<file path="src/rtl/fp_divider.sv">
// Sequential IEEE-754 divider: quotient = dividend / divisor.
// Restoring mantissa division producing one quotient bit per clock,
// truncating rounding, denormals flushed to zero on input and output.
//
// Handshake: start is sampled only while busy=0. The edge that accepts
// start raises busy. busy stays high until the edge that raises done.
// done is a one-cycle pulse, and quotient/div_by_zero hold until the next done.
// A start held during the done cycle is accepted on that cycle's edge.
module fp_divider #(
    parameter int EXP_W = 8,
    parameter int MNT_W = 23
) (
    input  logic                       clock,
    input  logic                       reset_n,
    input  logic                       start,
    input  logic [EXP_W+MNT_W:0]       dividend,
    input  logic [EXP_W+MNT_W:0]       divisor,
    output logic                       busy,
    output logic                       done,
    output logic [EXP_W+MNT_W:0]       quotient,
    output logic                       div_by_zero,
    output logic [2:0]                 dbg_state
);

    localparam int W     = 1 + EXP_W + MNT_W;
    localparam int CNT_W = $clog2(MNT_W + 3);

    localparam logic [CNT_W-1:0]          CNT_LOAD = CNT_W'(MNT_W + 2);
    localparam logic [CNT_W-1:0]          CNT_ONE  = CNT_W'(1);
    localparam logic signed [EXP_W+1:0]   BIAS_E   = (EXP_W+2)'(2**(EXP_W-1) - 1);
    localparam logic signed [EXP_W+1:0]   MAX_E    = (EXP_W+2)'(2**EXP_W - 1);
    localparam logic signed [EXP_W+1:0]   ZERO_E   = '0;
    localparam logic signed [EXP_W+1:0]   ONE_E    = (EXP_W+2)'(1);
    localparam logic [W-1:0]              QNAN     = {1'b0, {EXP_W{1'b1}}, 1'b1, {(MNT_W-1){1'b0}}};

    typedef enum logic [2:0] {
        S_IDLE   = 3'd0,
        S_UNPACK = 3'd1,
        S_DIVIDE = 3'd2,
        S_NORM   = 3'd3,
        S_PACK   = 3'd4
    } state_t;

    state_t                   r_state;
    state_t                   w_next_state;

    logic [W-1:0]             r_a;
    logic [W-1:0]             r_b;
    logic                     r_sign;
    logic signed [EXP_W+1:0]  r_exp;
    logic [MNT_W:0]           r_mb;
    logic [MNT_W+1:0]         r_rem;
    logic [MNT_W+1:0]         r_q;
    logic [CNT_W-1:0]         r_cnt;
    logic [MNT_W-1:0]         r_mnt;
    logic                     r_special;
    logic [W-1:0]             r_special_q;
    logic                     r_special_dbz;

    // Operand fields
    logic                     w_sa, w_sb, w_sign;
    logic [EXP_W-1:0]         w_ea, w_eb;
    logic [MNT_W-1:0]         w_ma, w_mb;
    logic                     w_a_zero, w_b_zero, w_a_inf, w_b_inf, w_a_nan, w_b_nan;
    logic signed [EXP_W+1:0]  w_exp_calc;

    // Special-case decode
    logic                     w_special;
    logic [W-1:0]             w_spec_q;
    logic                     w_spec_dbz;

    // Restoring step
    logic                     w_ge;
    logic [MNT_W+1:0]         w_sub;
    logic [MNT_W+1:0]         w_rem_next;
    logic [MNT_W+1:0]         w_q_next;

    // Final packing
    logic [W-1:0]             w_pack_q;

    assign dbg_state = r_state;

    assign w_sa = r_a[W-1];
    assign w_sb = r_b[W-1];
    assign w_ea = r_a[W-2:MNT_W];
    assign w_eb = r_b[W-2:MNT_W];
    assign w_ma = r_a[MNT_W-1:0];
    assign w_mb = r_b[MNT_W-1:0];
    assign w_sign = w_sa ^ w_sb;

    // Exponent field 0 covers both zero and denormals (flushed).
    assign w_a_zero = (w_ea == '0);
    assign w_b_zero = (w_eb == '0);
    assign w_a_inf  = (&w_ea) && (w_ma == '0);
    assign w_b_inf  = (&w_eb) && (w_mb == '0);
    assign w_a_nan  = (&w_ea) && (w_ma != '0);
    assign w_b_nan  = (&w_eb) && (w_mb != '0);

    assign w_exp_calc = signed'({2'b00, w_ea}) - signed'({2'b00, w_eb}) + BIAS_E;

    // Special-case priority: NaN-producing cases first, then infinities, then zeros.
    always_comb begin
        w_special  = 1'b1;
        w_spec_q   = '0;
        w_spec_dbz = 1'b0;
        if (w_a_nan || w_b_nan || (w_a_zero && w_b_zero) || (w_a_inf && w_b_inf)) begin
            w_spec_q = QNAN;
        end else if (w_a_inf) begin
            w_spec_q = {w_sign, {EXP_W{1'b1}}, {MNT_W{1'b0}}};
        end else if (w_b_inf) begin
            w_spec_q = {w_sign, {(W-1){1'b0}}};
        end else if (w_b_zero) begin
            w_spec_q   = {w_sign, {EXP_W{1'b1}}, {MNT_W{1'b0}}};
            w_spec_dbz = 1'b1;
        end else if (w_a_zero) begin
            w_spec_q = {w_sign, {(W-1){1'b0}}};
        end else begin
            w_special = 1'b0;
        end
    end

    // One restoring division step; the remainder stays below 2*mB so the shift cannot overflow.
    always_comb begin
        w_ge       = (r_rem >= {1'b0, r_mb});
        w_sub      = w_ge ? (r_rem - {1'b0, r_mb}) : r_rem;
        w_rem_next = w_sub << 1;
        w_q_next   = {r_q[MNT_W:0], w_ge};
    end

    // Result assembly with overflow to Inf and underflow flush to zero.
    always_comb begin
        w_pack_q = {r_sign, r_exp[EXP_W-1:0], r_mnt};
        if (r_special) begin
            w_pack_q = r_special_q;
        end else if (r_exp >= MAX_E) begin
            w_pack_q = {r_sign, {EXP_W{1'b1}}, {MNT_W{1'b0}}};
        end else if (r_exp <= ZERO_E) begin
            w_pack_q = {r_sign, {(W-1){1'b0}}};
        end
    end

    // State register.
    always_ff @(posedge clock or negedge reset_n) begin
        if (!reset_n) begin
            r_state <= S_IDLE;
        end else begin
            r_state <= w_next_state;
        end
    end

    // Next-state logic.
    always_comb begin
        w_next_state = r_state;
        case (r_state)
            S_IDLE:   if (start) w_next_state = S_UNPACK;
            S_UNPACK: w_next_state = w_special ? S_PACK : S_DIVIDE;
            S_DIVIDE: if (r_cnt == CNT_ONE) w_next_state = S_NORM;
            S_NORM:   w_next_state = S_PACK;
            S_PACK:   w_next_state = S_IDLE;
            default:  w_next_state = S_IDLE;
        endcase
    end

    // Datapath and handshake registers, sequenced by the current state.
    always_ff @(posedge clock or negedge reset_n) begin
        if (!reset_n) begin
            r_a           <= '0;
            r_b           <= '0;
            r_sign        <= 1'b0;
            r_exp         <= '0;
            r_mb          <= '0;
            r_rem         <= '0;
            r_q           <= '0;
            r_cnt         <= '0;
            r_mnt         <= '0;
            r_special     <= 1'b0;
            r_special_q   <= '0;
            r_special_dbz <= 1'b0;
            busy          <= 1'b0;
            done          <= 1'b0;
            quotient      <= '0;
            div_by_zero   <= 1'b0;
        end else begin
            done <= 1'b0;
            case (r_state)
                S_IDLE: begin
                    if (start) begin
                        r_a  <= dividend;
                        r_b  <= divisor;
                        busy <= 1'b1;
                    end
                end
                S_UNPACK: begin
                    r_sign        <= w_sign;
                    r_exp         <= w_exp_calc;
                    r_mb          <= {1'b1, w_mb};
                    r_rem         <= {2'b01, w_ma};
                    r_q           <= '0;
                    r_cnt         <= CNT_LOAD;
                    r_special     <= w_special;
                    r_special_q   <= w_spec_q;
                    r_special_dbz <= w_spec_dbz;
                end
                S_DIVIDE: begin
                    r_rem <= w_rem_next;
                    r_q   <= w_q_next;
                    r_cnt <= r_cnt - CNT_ONE;
                end
                S_NORM: begin
                    // Ratio of two [1,2) mantissas lies in (0.5,2): at most one shift.
                    if (r_q[MNT_W+1]) begin
                        r_mnt <= r_q[MNT_W:1];
                    end else begin
                        r_mnt <= r_q[MNT_W-1:0];
                        r_exp <= r_exp - ONE_E;
                    end
                end
                S_PACK: begin
                    quotient    <= w_pack_q;
                    div_by_zero <= r_special && r_special_dbz;
                    done        <= 1'b1;
                    busy        <= 1'b0;
                end
                default: ;
            endcase
        end
    end

endmodule

</file>
<file path="config.mk">
export PLATFORM = ihp-sg13g2
export DESIGN_NAME = fp_divider
export DESIGN_NICKNAME = d
export VERILOG_FILES = /design/src/rtl/fp_divider.sv
export SDC_FILE = /design/constraint.sdc
export NUM_CORES = 1
export LEC_CHECK = 0
export BUFFER_PORTS_ARGS = -buffer_cell sg13g2_buf_2
export CAP_MARGIN = 0
export CORE_ASPECT_RATIO = 2
export CORE_UTILIZATION = 38
export DETAILED_ROUTE_END_ITERATION = 10
export GPL_TIMING_DRIVEN = 0
export PLACE_DENSITY = 0.55
export SYNTH_ARGS = -nofsm -noshare
export SYNTH_HDL_FRONTEND = slang
export SYNTH_SLANG_ARGS = --single-unit
export TNS_END_PERCENT = 30
</file>
<file path="constraint.sdc">
create_clock -name clock -period 4.42 [get_ports clock]
set_input_delay 0.442 -clock clock [delete_from_list [all_inputs] [get_ports clock]]
set_output_delay 0.442 -clock clock [all_outputs]
set_load 0.01 [all_outputs]
</file>
## Yosys cells after proc, flatten, opt, wreduce, memory -nomap -nowiden

Cells that the tools add are included.

- Flip-flop bits (word level): 249
- Latch bits: 0
- RAM bits: 0
- Bits in read-only memories: 0
- Input port bits: 67
- Output and inout bits: 38
- Memories: 0

- Add/sub/neg operators: 5
- Multipliers: 0
- Divide/modulo/power cells: 0
- Magnitude comparators: 3
- Equal/unequal tests: 8
- Shift-type cells: 0
- Muxes and demuxes: 31
- Bitwise operators: 1
- Reduce and logical (&&, ||, !) cells: 26

Operator list:

| cell | count |
|---|---|
| 32-bit two-way mux | 6 |
| 25-bit one-hot mux with 2 select lines | 2 |
| 31-bit two-way mux | 2 |
| 23-bit logical NOT | 2 |
| 23-bit nonzero test | 2 |
| 25-bit by 24-bit >= comparator with 1-bit output | 1 |
| 24-bit two-way mux | 1 |
| 24-bit subtractor | 1 |
| 23-bit two-way mux | 1 |
| 10-bit one-hot mux with 2 select lines | 1 |
| 8-bit logical NOT | 2 |
| 8-bit AND reduction | 2 |
| 3-bit one-hot mux with 4 select lines | 1 |
| 1-bit two-way mux | 11 |
| 9-bit by 8-bit adder with 10-bit output, second input constant | 1 |
| 10-bit by 9-bit >= comparator with 1-bit output, second input constant | 1 |
| 10-bit by 1-bit less-or-equal comparator with 1-bit output, second input constant | 1 |
| 10-bit two-way mux | 1 |
| 5-bit one-hot mux with 2 select lines | 1 |
| 10-bit by 2-bit subtractor with 10-bit output, second input constant | 1 |
| 3-bit two-way mux | 3 |
| 8-bit by 8-bit subtractor with 9-bit output | 1 |
| 2-bit AND reduction | 4 |
| 1-bit logical AND | 7 |
| other kinds (11) | 18 |

## Depth between registers and ports, before layout

Gate-level depths: netlist (run 1).

- Word-level depth: 8
- Depth in mapped cells: 14

## Least setup slack after synthesis (run 1)

Ideal clock, no wire load.

- Path kind: register to register
- From: register r_mb[7]
- To: register r_rem[2]
- Setup time: 138 ps
- Data arrival time: 1,640 ps
- Data required time: 4,282 ps
- Path slack: 2,642 ps
- Cell stages (with the launch flop): 15
- Clock period less this slack: 1,778 ps
- Path through: dfrbpq_1 -> buf_8 -> nand2b_1 -> nand4_1 -> nor4_2 -> nand2_1 -> nor3_2 -> nor4_2 -> or3_1 -> o21ai_1 -> a21o_2 -> buf_8 -> buf_8 -> and4_1 -> a221oi_1

- Word-level cells in the longest chain between the ends: 3

RTL lines:

| what | line | text |
|---|---|---|
| start: declaration | 51 | `logic [MNT_W:0] r_mb;` |
| start signal: assignment | 196 | `r_mb <= {1'b1, w_mb};` |
| 25-bit by 24-bit >= comparator with 1-bit output | 124 | `w_ge = (r_rem >= {1'b0, r_mb});` |
| 24-bit two-way mux | 125 | `w_sub = w_ge ? (r_rem - {1'b0, r_mb}) : r_rem;` |
| 25-bit one-hot mux with 2 select lines | 185 | `case (r_state)` |
| end signal: assignment | 197 | `r_rem <= {2'b01, w_ma};` |
| end signal: assignment | 205 | `r_rem <= w_rem_next;` |
| end: declaration | 52 | `logic [MNT_W+1:0] r_rem;` |

No other way between the ends.
A chain may end at the register's enable or synchronous reset.

## Worst setup path in the final report (run 1)

- From: register r_rem[12]
- To: register r_rem[17]

- Word-level cells in the longest chain between the ends: 3
- Elaborated cells on any way between the ends: 4

RTL lines:

| what | line |
|---|---|
| 24-bit subtractor / 25-bit by 24-bit >= comparator with 1-bit output (equally long branches) | 125, 124 |
| 24-bit two-way mux * | 125 |
| 25-bit one-hot mux with 2 select lines * | 185 |

Mark *: on every way between the ends. The rest lies on a longest branch, timed or not.

==> results of run 1 <==
## cells in the mapped netlist, types with 7 or more instances
master / count / area (sq um)
buf_8: 7 / 165.1
nor2_1: 55 / 399.2
xnor2_1: 29 / 420.9
nor4_1: 21 / 228.6
a21o_1: 9 / 114.3
o21ai_1: 96 / 870.9
nor2b_1: 44 / 399.2
nor3_1: 22 / 199.6
dfrbpq_1: 220 / 10780
buf_1: 68 / 493.5
a21oi_1: 75 / 680.4
nand2_1: 80 / 580.6
a22oi_1: 70 / 759.4
mux2_1: 83 / 1506
nor3_2: 10 / 163.3
inv_1: 102 / 555.2
and2_1: 20 / 181.4
nand3_1: 23 / 208.7
nand2b_1: 47 / 426.4
and3_1: 8 / 101.6
and4_1: 20 / 290.3
a221oi_1: 24 / 348.4
nand2_2: 11 / 119.8
nand4_1: 12 / 130.6
## routing by layer
metal | wire (um) | part of all wire | track usage | up-vias
Metal1 | - | - | - | 4850
Metal2 | 28130 | 0.58 | 0.2481 | 4483
Metal3 | 17860 | 0.37 | 0.1114 | 298
Metal4 | 2597 | 0.053 | 0.004270 | 2
Metal5 | 1 | 0.000021 | 0 | -
## sequential cells by signal (all words and copies together), names as in the netlist, 3 cells and up
name         cells
r_mb            24
r_q             25
quotient        32
dbg_state        3
r_b             32
r_mnt           23
r_rem           25
r_exp           10
r_a             32
r_cnt            5
r_special_q      3
## worst max-delay path, cell delays in order, from the launching register on
cell and delay [ns]:
dfrbpq_1 0.18, buf_8 0.07, buf_1 0.16, xnor2_1 0.13, nand3_1 0.15, nor4_2 0.24, and3_1 0.19, nand2b_1 0.08
o21ai_1 0.11, or3_1 0.19, o21ai_1 0.06, a21o_2 0.14, buf_8 0.07, buf_1 0.36, buf_8 0.19, buf_1 0.26
a21oi_1 0.14, nor3_2 0.13
## where the power goes
group,internal [mW],switching [mW]
sequential,3.73,0.404
clock,1.09,0.587
combinational,1.49,1.87
## worst paths after layout
check,from,end,slack (ns),cells past startpoint
worst max-delay path,r_rem[12],r_rem[17],1.38,17
worst min-delay path,r_mnt[6],r_mnt[6],0.28,2
worst max register to register,r_rem[12],r_rem[17],1.38,17
worst min register to register,r_mnt[6],r_mnt[6],0.28,2
max in group asynchronous,reset_n,quotient[13],2.93,6
min in group asynchronous,reset_n,r_q[22],0.73,3
## kinds of logic (layout without fill, tap and decap cells)
kind of cell,Yosys count,in the layout,synth area share
compound gates,278,278,0.1362
simple gates,399,399,0.1820
buf+inv,186,419,0.06659
flops,220,220,0.5184
xor+xnor,35,35,0.02444
mux,83,83,0.07244
## layout by cell type, fill, tap and decap left out, types with 7 or more instances in the layout
cell type / n
mux2_1: 83
buf_8: 7
a221oi_1: 24
o21ai_1: 96
nand2_2: 11
buf_16: 35
a21o_1: 9
nor3_2: 10
dfrbpq_1: 220
nand4_1: 12
nor2b_1: 44
and4_1: 20
xnor2_1: 29
buf_1: 163
nand3_1: 23
nor3_1: 22
a22oi_1: 70
nand2_1: 80
nor4_1: 21
and3_1: 8
nand2b_1: 47
and2_1: 20
buf_2: 108
inv_1: 102
nor2_1: 55
a21oi_1: 75
## per-stage QoR
stage	util	worst slack [ns]	total power [mW]
6_report	0.4408	1.383	9.172
3_3_place_gp	0.4003	0.8831	7.290
3_5_place_dp	0.4130	1.392	7.510
2_1_floorplan	-	2.642	6.401
5_1_grt	0.4408	1.180	9.638
4_1_cts	0.4408	1.367	9.189
## cell type report
class	count	area, sq um	area share
Timing Repair Buffer	199	1633	0.06823
Sequential cell	220	10780	0.4503
Buffer	84	829.2	0.03464
Inverter	102	555.2	0.02320
Multi-Input combinational cell	795	8631	0.3606
Clock buffer	33	1497	0.06254
Clock inverter	1	10.89	0.0004549
==> out/qor.yml, run 1 <==
status: "complete, no violations"
holdWs_ns: 0.2823
place_congestion: 0.4895
rsz0062_at_grt: "no"
postSynthCellCount: 1201
cap_violations: 0
core_sq_mm: 0.05430
tightest_slew_ns: 0.4913
area_growth_pct: 15.10
crit_type: "reg -> reg"
worstHoldPathType: "reg -> reg"
stdcell_area_sq_mm: 0.02393
netlist_area_sq_mm: 0.02079
max_freq_mhz: 329.3
postCtsSetupRepairBufs: 0
pin_count: 105
num_vias: 9633
die-height_um: 365.8
ir_drop_uv: 6159
power_density_mw_per_mm2: 383.2
syn-num-nets: 1268
portBuffers: 104
dp_cells: 1400
grt_overflow: 0
ys.warnings.count: 1
drv_fanout: 0
drive_above_1_share: 0.1311
grt_usage: 0.08759
cp_max_fo: 8
grt_first_pass_wirelength_um: 71290
die-area_sq_mm: 0.07331
synth-seq-area-share: 0.5184
relSlewSlack: 0.8040
hold_viol_final: 0
rows: 87
ys_ff_latch: 220
grt_pass1_vias: 9282
synth.avg_cell_area_sq_um: 17.31
path_clk_slew_ns: 0.03
cts.htree.levels: 2
post-route-period-util: 0.6871
synth_flop_cell: "dfrbpq_1"
place_hpwl_um: 39450
placed_area_sq_mm: 0.02243
clk_path_buf_depth: 3
drtIter0Drc: 669
wl_per_cell_um: 33.88
setup_tns_ns: 0
fp.dieW_um: 200.4
numCtsBuffers: 33
diodes: 0
period_needed_ns: 3.037
critPathArrivalTime_ns: 3.15
routed_wirelength_um: 48590
fin_cells: 1434
synth.distinct_cells: 36
antenna_found_initial: 0
setup_viol: 0
cts_tree: "done"
nets: 1502
root_buffer: "buf_16"
ant_nets: 0
leakage_nw: 2030
n_tap_cell: 0
required_ns: 4.54
fillCellCount: 3294
drtPass1Iterations: 5
cts.sinks: 220
hold_buffers: 0
initial_core_util: 0.3829
vias_per_cell: 6.718
start_kind: "register"
grt_max_degree: 9
cts_resized: 0
remaining_drc_errors: 0
crit_path_end_kind: "register"
finClkSkew_ns: 0.007285
slew_violations: 0
clk_latency_ns: 0.26
Power figures use the tool's default switching activity.
==> run 2, diff against run 1 <==
Clock period 4.42 ns to 3.17 ns, I/O delays scaled along.
==> run 2 against run 1 <==
  * Flip-flop and latch count unchanged
  * Clock skew about the same
  * Maximum frequency increased by 6.5%
  * Sequential power is 39% higher
  * Die area is the same
  * Non-clock buffer count stayed put
==> out/qor.yml, run 2 (synthesis gave the netlist of run 1 again) <==
period_needed_ns: 2.851  # was 3.037 ns
clk_latency_ns: 0.26  # about the same
drtPass1Iterations: 5  # unchanged
pin_count: 105  # unchanged
critPathTopFamily: "simple AND/OR/NAND/NOR gates"  # was buffers and inverters
ff2ff_path_depth: 17  # unchanged
antenna_found_initial: 0  # unchanged
place_hpwl_um: 39450  # unchanged
root_buffer: "buf_16"  # unchanged
portBuffers: 104  # unchanged
grt_max_degree: 9  # unchanged
area_growth_pct: 15.11  # was 15.10%
grt_pass1_vias: 9282  # unchanged
cap_violations: 0  # unchanged
routed_wirelength_um: 48550  # was 48590 um
cts.htree.levels: 2  # unchanged
slew_violations: 0  # unchanged
power_density_mw_per_mm2: 533.7  # was 383.2 mW/mm^2
clk_path_buf_depth: 3  # unchanged
n_tap_cell: 0  # unchanged
hold_depth: 2  # unchanged
crit_type: "reg -> reg"  # unchanged
holdPathEnd: "r_b[15]"  # was r_mnt[6]
required_ns: 3.29  # was 4.54 ns
die-area_sq_mm: 0.07331  # unchanged
leakage_nw: 2029  # was 2030 nW
r2r-end: "r_rem[21]"  # was r_rem[17]
r2r_start: "r_rem[13]"  # was r_rem[12]
core_sq_mm: 0.05430  # unchanged
hold_start: "divisor[15]"  # was r_mnt[6]
max_stage_delay_ns: 0.25  # was 0.36 ns
rsz0062_at_grt: "no"  # unchanged
cp_max_fo: 8  # unchanged
crit_chain: "buf_8 > buf_1 > nand2b_2 > nand3_1 > nor4_2 > and3_1 > nand2b_1 > o21ai_1 > or3_1 > o21ai_1 > a21o_2 > buf_8 > buf_2 > buf_8 > buf_1 > a21oi_1 > nor3_2"  # was buf_8 > buf_1 > xnor2_1 > nand3_1 > nor4_2 > and3_1 > nand2b_1 > o21ai_1 > or3_1 > o21ai_1 > a21o_2 > buf_8 > buf_1 > buf_8 > buf_1 > a21oi_1 > nor3_2
tightest_slew_ns: 0.4913  # about the same
drv_fanout: 0  # unchanged
die-height_um: 365.8  # unchanged
worstHoldPathType: "in -> reg"  # was reg -> reg
wl_per_cell_um: 33.86  # was 33.88 um
setup_slack_ns: 0.3187  # was 1.383 ns
start_kind: "register"  # unchanged
numCtsBuffers: 33  # unchanged
grt_usage: 0.08759  # unchanged
max_freq_mhz: 350.7  # was 329.3 MHz
cts_tree: "done"  # unchanged
vias_per_cell: 6.719  # was 6.718
initial_core_util: 0.3829  # unchanged
num_vias: 9635  # was 9633
mostFrequentLayoutCell: "dfrbpq_1"  # unchanged
rows: 87  # unchanged
remaining_drc_errors: 0  # unchanged
crit_path_end_kind: "register"  # unchanged
relSlewSlack: 0.8040  # about the same
post-place-ws_ns: 0.1422  # was 1.392 ns
drive_above_1_share: 0.1318  # was 0.1311
status: "complete, no violations"  # unchanged
setup_tns_ns: 0  # unchanged
setup_viol: 0  # unchanged
grt_overflow: 0  # unchanged
fp.dieW_um: 200.4  # unchanged
ant_nets: 0  # unchanged
largestRegisters: "quotient: 32 flops, r_a: 32 flops, r_b: 32 flops"  # unchanged
hold_buffers: 0  # unchanged
drtIter0Drc: 665  # was 669
fin_cells: 1434  # unchanged
holdWs_ns: 0.2542  # was 0.2823 ns
most-common-layout-cells: "dfrbpq_1 (220), buf_1 (162), buf_2 (109)"  # was dfrbpq_1 (220), buf_1 (163), buf_2 (108)
grt_first_pass_wirelength_um: 71290  # unchanged
dp_cells: 1400  # unchanged
critPathBufInv: 6  # unchanged
finClkSkew_ns: 0.007498  # was 0.007285 ns
cp_common_cell: "buf_8"
place_congestion: 0.4895  # unchanged
nets: 1502  # unchanged
cts.sinks: 220  # unchanged
critPathArrivalTime_ns: 2.97  # was 3.15 ns
post-route-period-util: 0.8995  # was 0.6871
r2r_setup_slack_ns: 0.32  # was 1.38 ns
hold_viol_final: 0  # unchanged
diodes: 0  # unchanged
ir_drop_uv: 8599  # was 6159 uV
path_clk_slew_ns: 0.03  # about the same
worst_path_max_delay_cell: "buf_1"  # unchanged
[run 2: changes by cell type in the layout (fill, tap and decap cells not counted)]
| cell | delta |
|---|---|
| buf_1 | -1 |
| buf_2 | +1 |
[run 2: worst reg2reg max path: cells and delay by family (launching register included)]
kind / cells / stage delay [ns]
compound gates: 4 / 0.46
buf+inv: 6 / 0.92
flops: 1 / 0.19
simple gates: 7 / 1.13
[run 2: cell type report]
class	count	area, sq um
clock buffer	33	1497
inverter	102	555.2
multi-input combinational	795	8631
timing repair buffer	199	1635
sequential	220	10780
fill	3295	30370
clock inverter	1	10.89
buffer	84	829.2
[run 2: worst max path at each step]
| stage | start | endpoint | cells after the start |
|---|---|---|---|
| 3_5_place_dp | r_rem[12] | r_rem[21] | 17 |
| 6_report | r_rem[13] | r_rem[21] | 17 |
| 2_1_floorplan | r_mb[7] | r_rem[2] | 14 |
| 3_3_place_gp | reset_n | r_a[28] | 1 |
| 4_1_cts | r_rem[12] | r_rem[21] | 17 |
| 5_1_grt | r_rem[13] | r_rem[21] | 17 |
[run 2: timing repair]
item                                    in CTS  in global routing
hold endpoints to repair                     0                  0
setup buffers                                0                  0
endpoints found under the setup margin       0                 13
resized for setup                            0                  1
[run 2: routing by layer]
layer / part of all wire / global-route usage / vias to the layer above / routed length [um]
Metal5: 0.00019 / 0 / - / 9
Metal4: 0.057 / 0.004270 / 4 / 2780
Metal1: - / - / 4847 / -
Metal2: 0.58 / 0.2481 / 4471 / 27930
Metal3: 0.37 / 0.1114 / 313 / 17830
[run 2: per-stage QoR]
step                      instance area (sq um)  power [mW]    util
final                                     23940       12.78  0.4408
after detailed placement                  22430       10.47  0.4130
after global placement                    21740       10.17  0.4003
after global routing                      23940       13.43  0.4408
after floorplan                           20790       8.924       -
after CTS                                 23930       12.81  0.4408
[run 2: report_power, final]
group	internal, mW	total, mW	switching, mW
clock network	1.52	2.34	0.818
logic	2.07	4.69	2.61
registers	5.19	5.75	0.556
==> run 3, diff against run 2 <==
Settings changed: RECOVER_POWER from default to 50.
==> run 3 against run 2 <==
  * Clock-buffer cell count is the same
  * Setup slack better by 0.025 ns
  * Core utilization is 0.13 points lower
==> out/qor.yml, run 3 (synthesis gave the netlist of run 1 again) <==
status: "complete, no violations"  # unchanged
routed_wirelength_um: 48500  # was 48550 um
num_vias: 9628  # was 9635
setup_viol: 0  # unchanged
cp_max_fo: 8  # unchanged
fp.dieW_um: 200.4  # unchanged
leakage_nw: 2030  # was 2029 nW
critPathTopFamily: "simple AND/OR/NAND/NOR gates"  # unchanged
max_freq_mhz: 353.8  # was 350.7 MHz
start_kind: "register"  # unchanged
cts.htree.levels: 2  # unchanged
cts.sinks: 220  # unchanged
hold_depth: 2  # unchanged
setup_slack_ns: 0.3437  # was 0.3187 ns
numCtsBuffers: 33  # unchanged
place_congestion: 0.4895  # unchanged
path_clk_slew_ns: 0.03  # about the same
grt_max_degree: 9  # unchanged
register_area_sq_mm: 0.01078  # unchanged
crit_type: "reg -> reg"  # unchanged
clk_path_buf_depth: 3  # unchanged
ff2ff_path_depth: 17  # unchanged
drv_fanout: 0  # unchanged
clk_latency_ns: 0.26  # about the same
place_hpwl_um: 39450  # unchanged
holdWs_ns: 0.2542  # about the same
multi_input_area_sq_mm: 0.008631  # unchanged
crit_chain: "buf_8 > buf_1 > nand2b_2 > nand3_1 > nor4_2 > and3_1 > nand2b_1 > o21ai_1 > or3_1 > o21ai_1 > a21o_2 > buf_8 > buf_2 > buf_8 > buf_1 > a21oi_1 > nor3_2"  # unchanged
ant_nets: 0  # unchanged
remaining_drc_errors: 0  # unchanged
drive_above_1_share: 0.1046  # was 0.1318
routedLengthmetal2_um: 27830  # was 27930 um
tightest_slew_ns: 0.4924  # was 0.4913 ns
required_ns: 3.28  # was 3.29 ns
hold_buffers: 0  # unchanged
critPathArrivalTime_ns: 2.94  # was 2.97 ns
nets: 1502  # unchanged
cp.depth: 17  # unchanged
diodes: 0  # unchanged
fillCellCount: 3304  # was 3295
grt_first_pass_wirelength_um: 71290  # unchanged
root_buffer: "buf_16"  # unchanged
cp_common_cell: "buf_8"  # unchanged
period_needed_ns: 2.826  # was 2.851 ns
max_stage_delay_ns: 0.26  # was 0.25 ns
mostFrequentLayoutCell: "dfrbpq_1"  # unchanged
antenna_found_initial: 0  # unchanged
grt_pass1_vias: 9282  # unchanged
power_density_mw_per_mm2: 534.3  # was 533.7 mW/mm^2
metal4_length_um: 2876  # was 2780 um
pin_count: 105  # unchanged
slew_violations: 0  # unchanged
n_tap_cell: 0  # unchanged
drtIter0Drc: 632  # was 665
core_sq_mm: 0.05430  # unchanged
rsz0062_at_grt: "no"  # unchanged
initial_core_util: 0.3829  # unchanged
grt_overflow: 0  # unchanged
grt_usage: 0.08759  # unchanged
critPathBufInv: 6  # unchanged
finClkSkew_ns: 0.007554  # was 0.007498 ns
ir_drop_uv: 8533  # was 8599 uV
crit_path_end_kind: "register"  # unchanged
rows: 87  # unchanged
post-place-ws_ns: 0.1422  # unchanged
largestRegisters: "quotient: 32 flops, r_a: 32 flops, r_b: 32 flops"  # unchanged
most-common-layout-cells: "dfrbpq_1 (220), buf_1 (201), inv_1 (102)"  # was dfrbpq_1 (220), buf_1 (162), buf_2 (109)
worstHoldPathType: "in -> reg"  # unchanged
portBuffers: 104  # unchanged
wl_per_cell_um: 33.82  # was 33.86 um
cts_tree: "done"  # unchanged
die-height_um: 365.8  # unchanged
relSlewSlack: 0.8036  # was 0.8040
dr_wl_metal3_um: 17800  # was 17830 um
vias_per_cell: 6.714  # was 6.719
die-area_sq_mm: 0.07331  # unchanged
post-route-period-util: 0.8916  # was 0.8995
hold_viol_final: 0  # unchanged
drtPass1Iterations: 5  # unchanged
worst_path_max_delay_cell: "buf_1"  # unchanged
area_growth_pct: 14.77  # was 15.11%
cap_violations: 0  # unchanged
## run 3: changes by cell type in the layout (fill, tap and decap cells not counted)
cell   delta
buf_1    +39
buf_2    -39
## run 3: final timing paths
check,start,to,slack (ns)
max,r_rem[13],r_rem[21],0.34
min,divisor[15],r_b[15],0.25
max in group asynchronous,reset_n,quotient[14],1.73
max reg2reg,r_rem[13],r_rem[21],0.34
min reg2reg,r_mnt[11],r_mnt[11],0.28
min in group asynchronous,reset_n,r_q[22],0.68
## run 3: metrics by stage
| stage | TNS (ns) | utilization | power, mW | instance area [sq um] | std cells |
|---|---|---|---|---|---|
| after floorplan | 0 | - | 8.924 | 20790 | 1201 |
| after global placement | -20.23 | 0.4003 | 10.17 | 21740 | 1305 |
| after detailed placement | 0 | 0.4130 | 10.47 | 22430 | 1400 |
| after CTS | 0 | 0.4408 | 12.81 | 23930 | 1434 |
| after global routing | 0 | 0.4395 | 13.41 | 23860 | 1434 |
| final | 0 | 0.4395 | 12.75 | 23860 | 1434 |
## run 3: power by group
part           switching, mW  total, mW  internal [mW]
registers              0.559       5.75           5.19
logic                   2.61       4.66           2.06
clock network          0.817       2.34           1.52
total                   3.98       12.8           8.77
## run 3: repair_timing
item	in CTS	in global routing
setup buffers	0	0
hold endpoints to repair	0	0
endpoints found under the setup margin	0	13
gates resized for setup	0	1
## run 3: layer usage
layer,global-route usage,vias to the layer above
Metal5,0,-
Metal4,0.004270,2
Metal3,0.1114,308
Metal2,0.2481,4468
Metal1,-,4850
## run 3: layout make-up
class	count	area share
clock inverters	1	0.0004562
repair buffers	199	0.06554
flip-flops and latches	220	0.4516
inverters	102	0.02326
clock buffers	33	0.06272
multi-input cells	795	0.3617
plain buffers	84	0.03474
## run 3: worst register-to-register path: cells and delay by family (launching register included)
family	cells	stage delay, ns
AOI/OAI and AO/OA	4	0.46
buffers and inverters	6	0.92
DFF	1	0.19
and+or+nand+nor	7	1.10
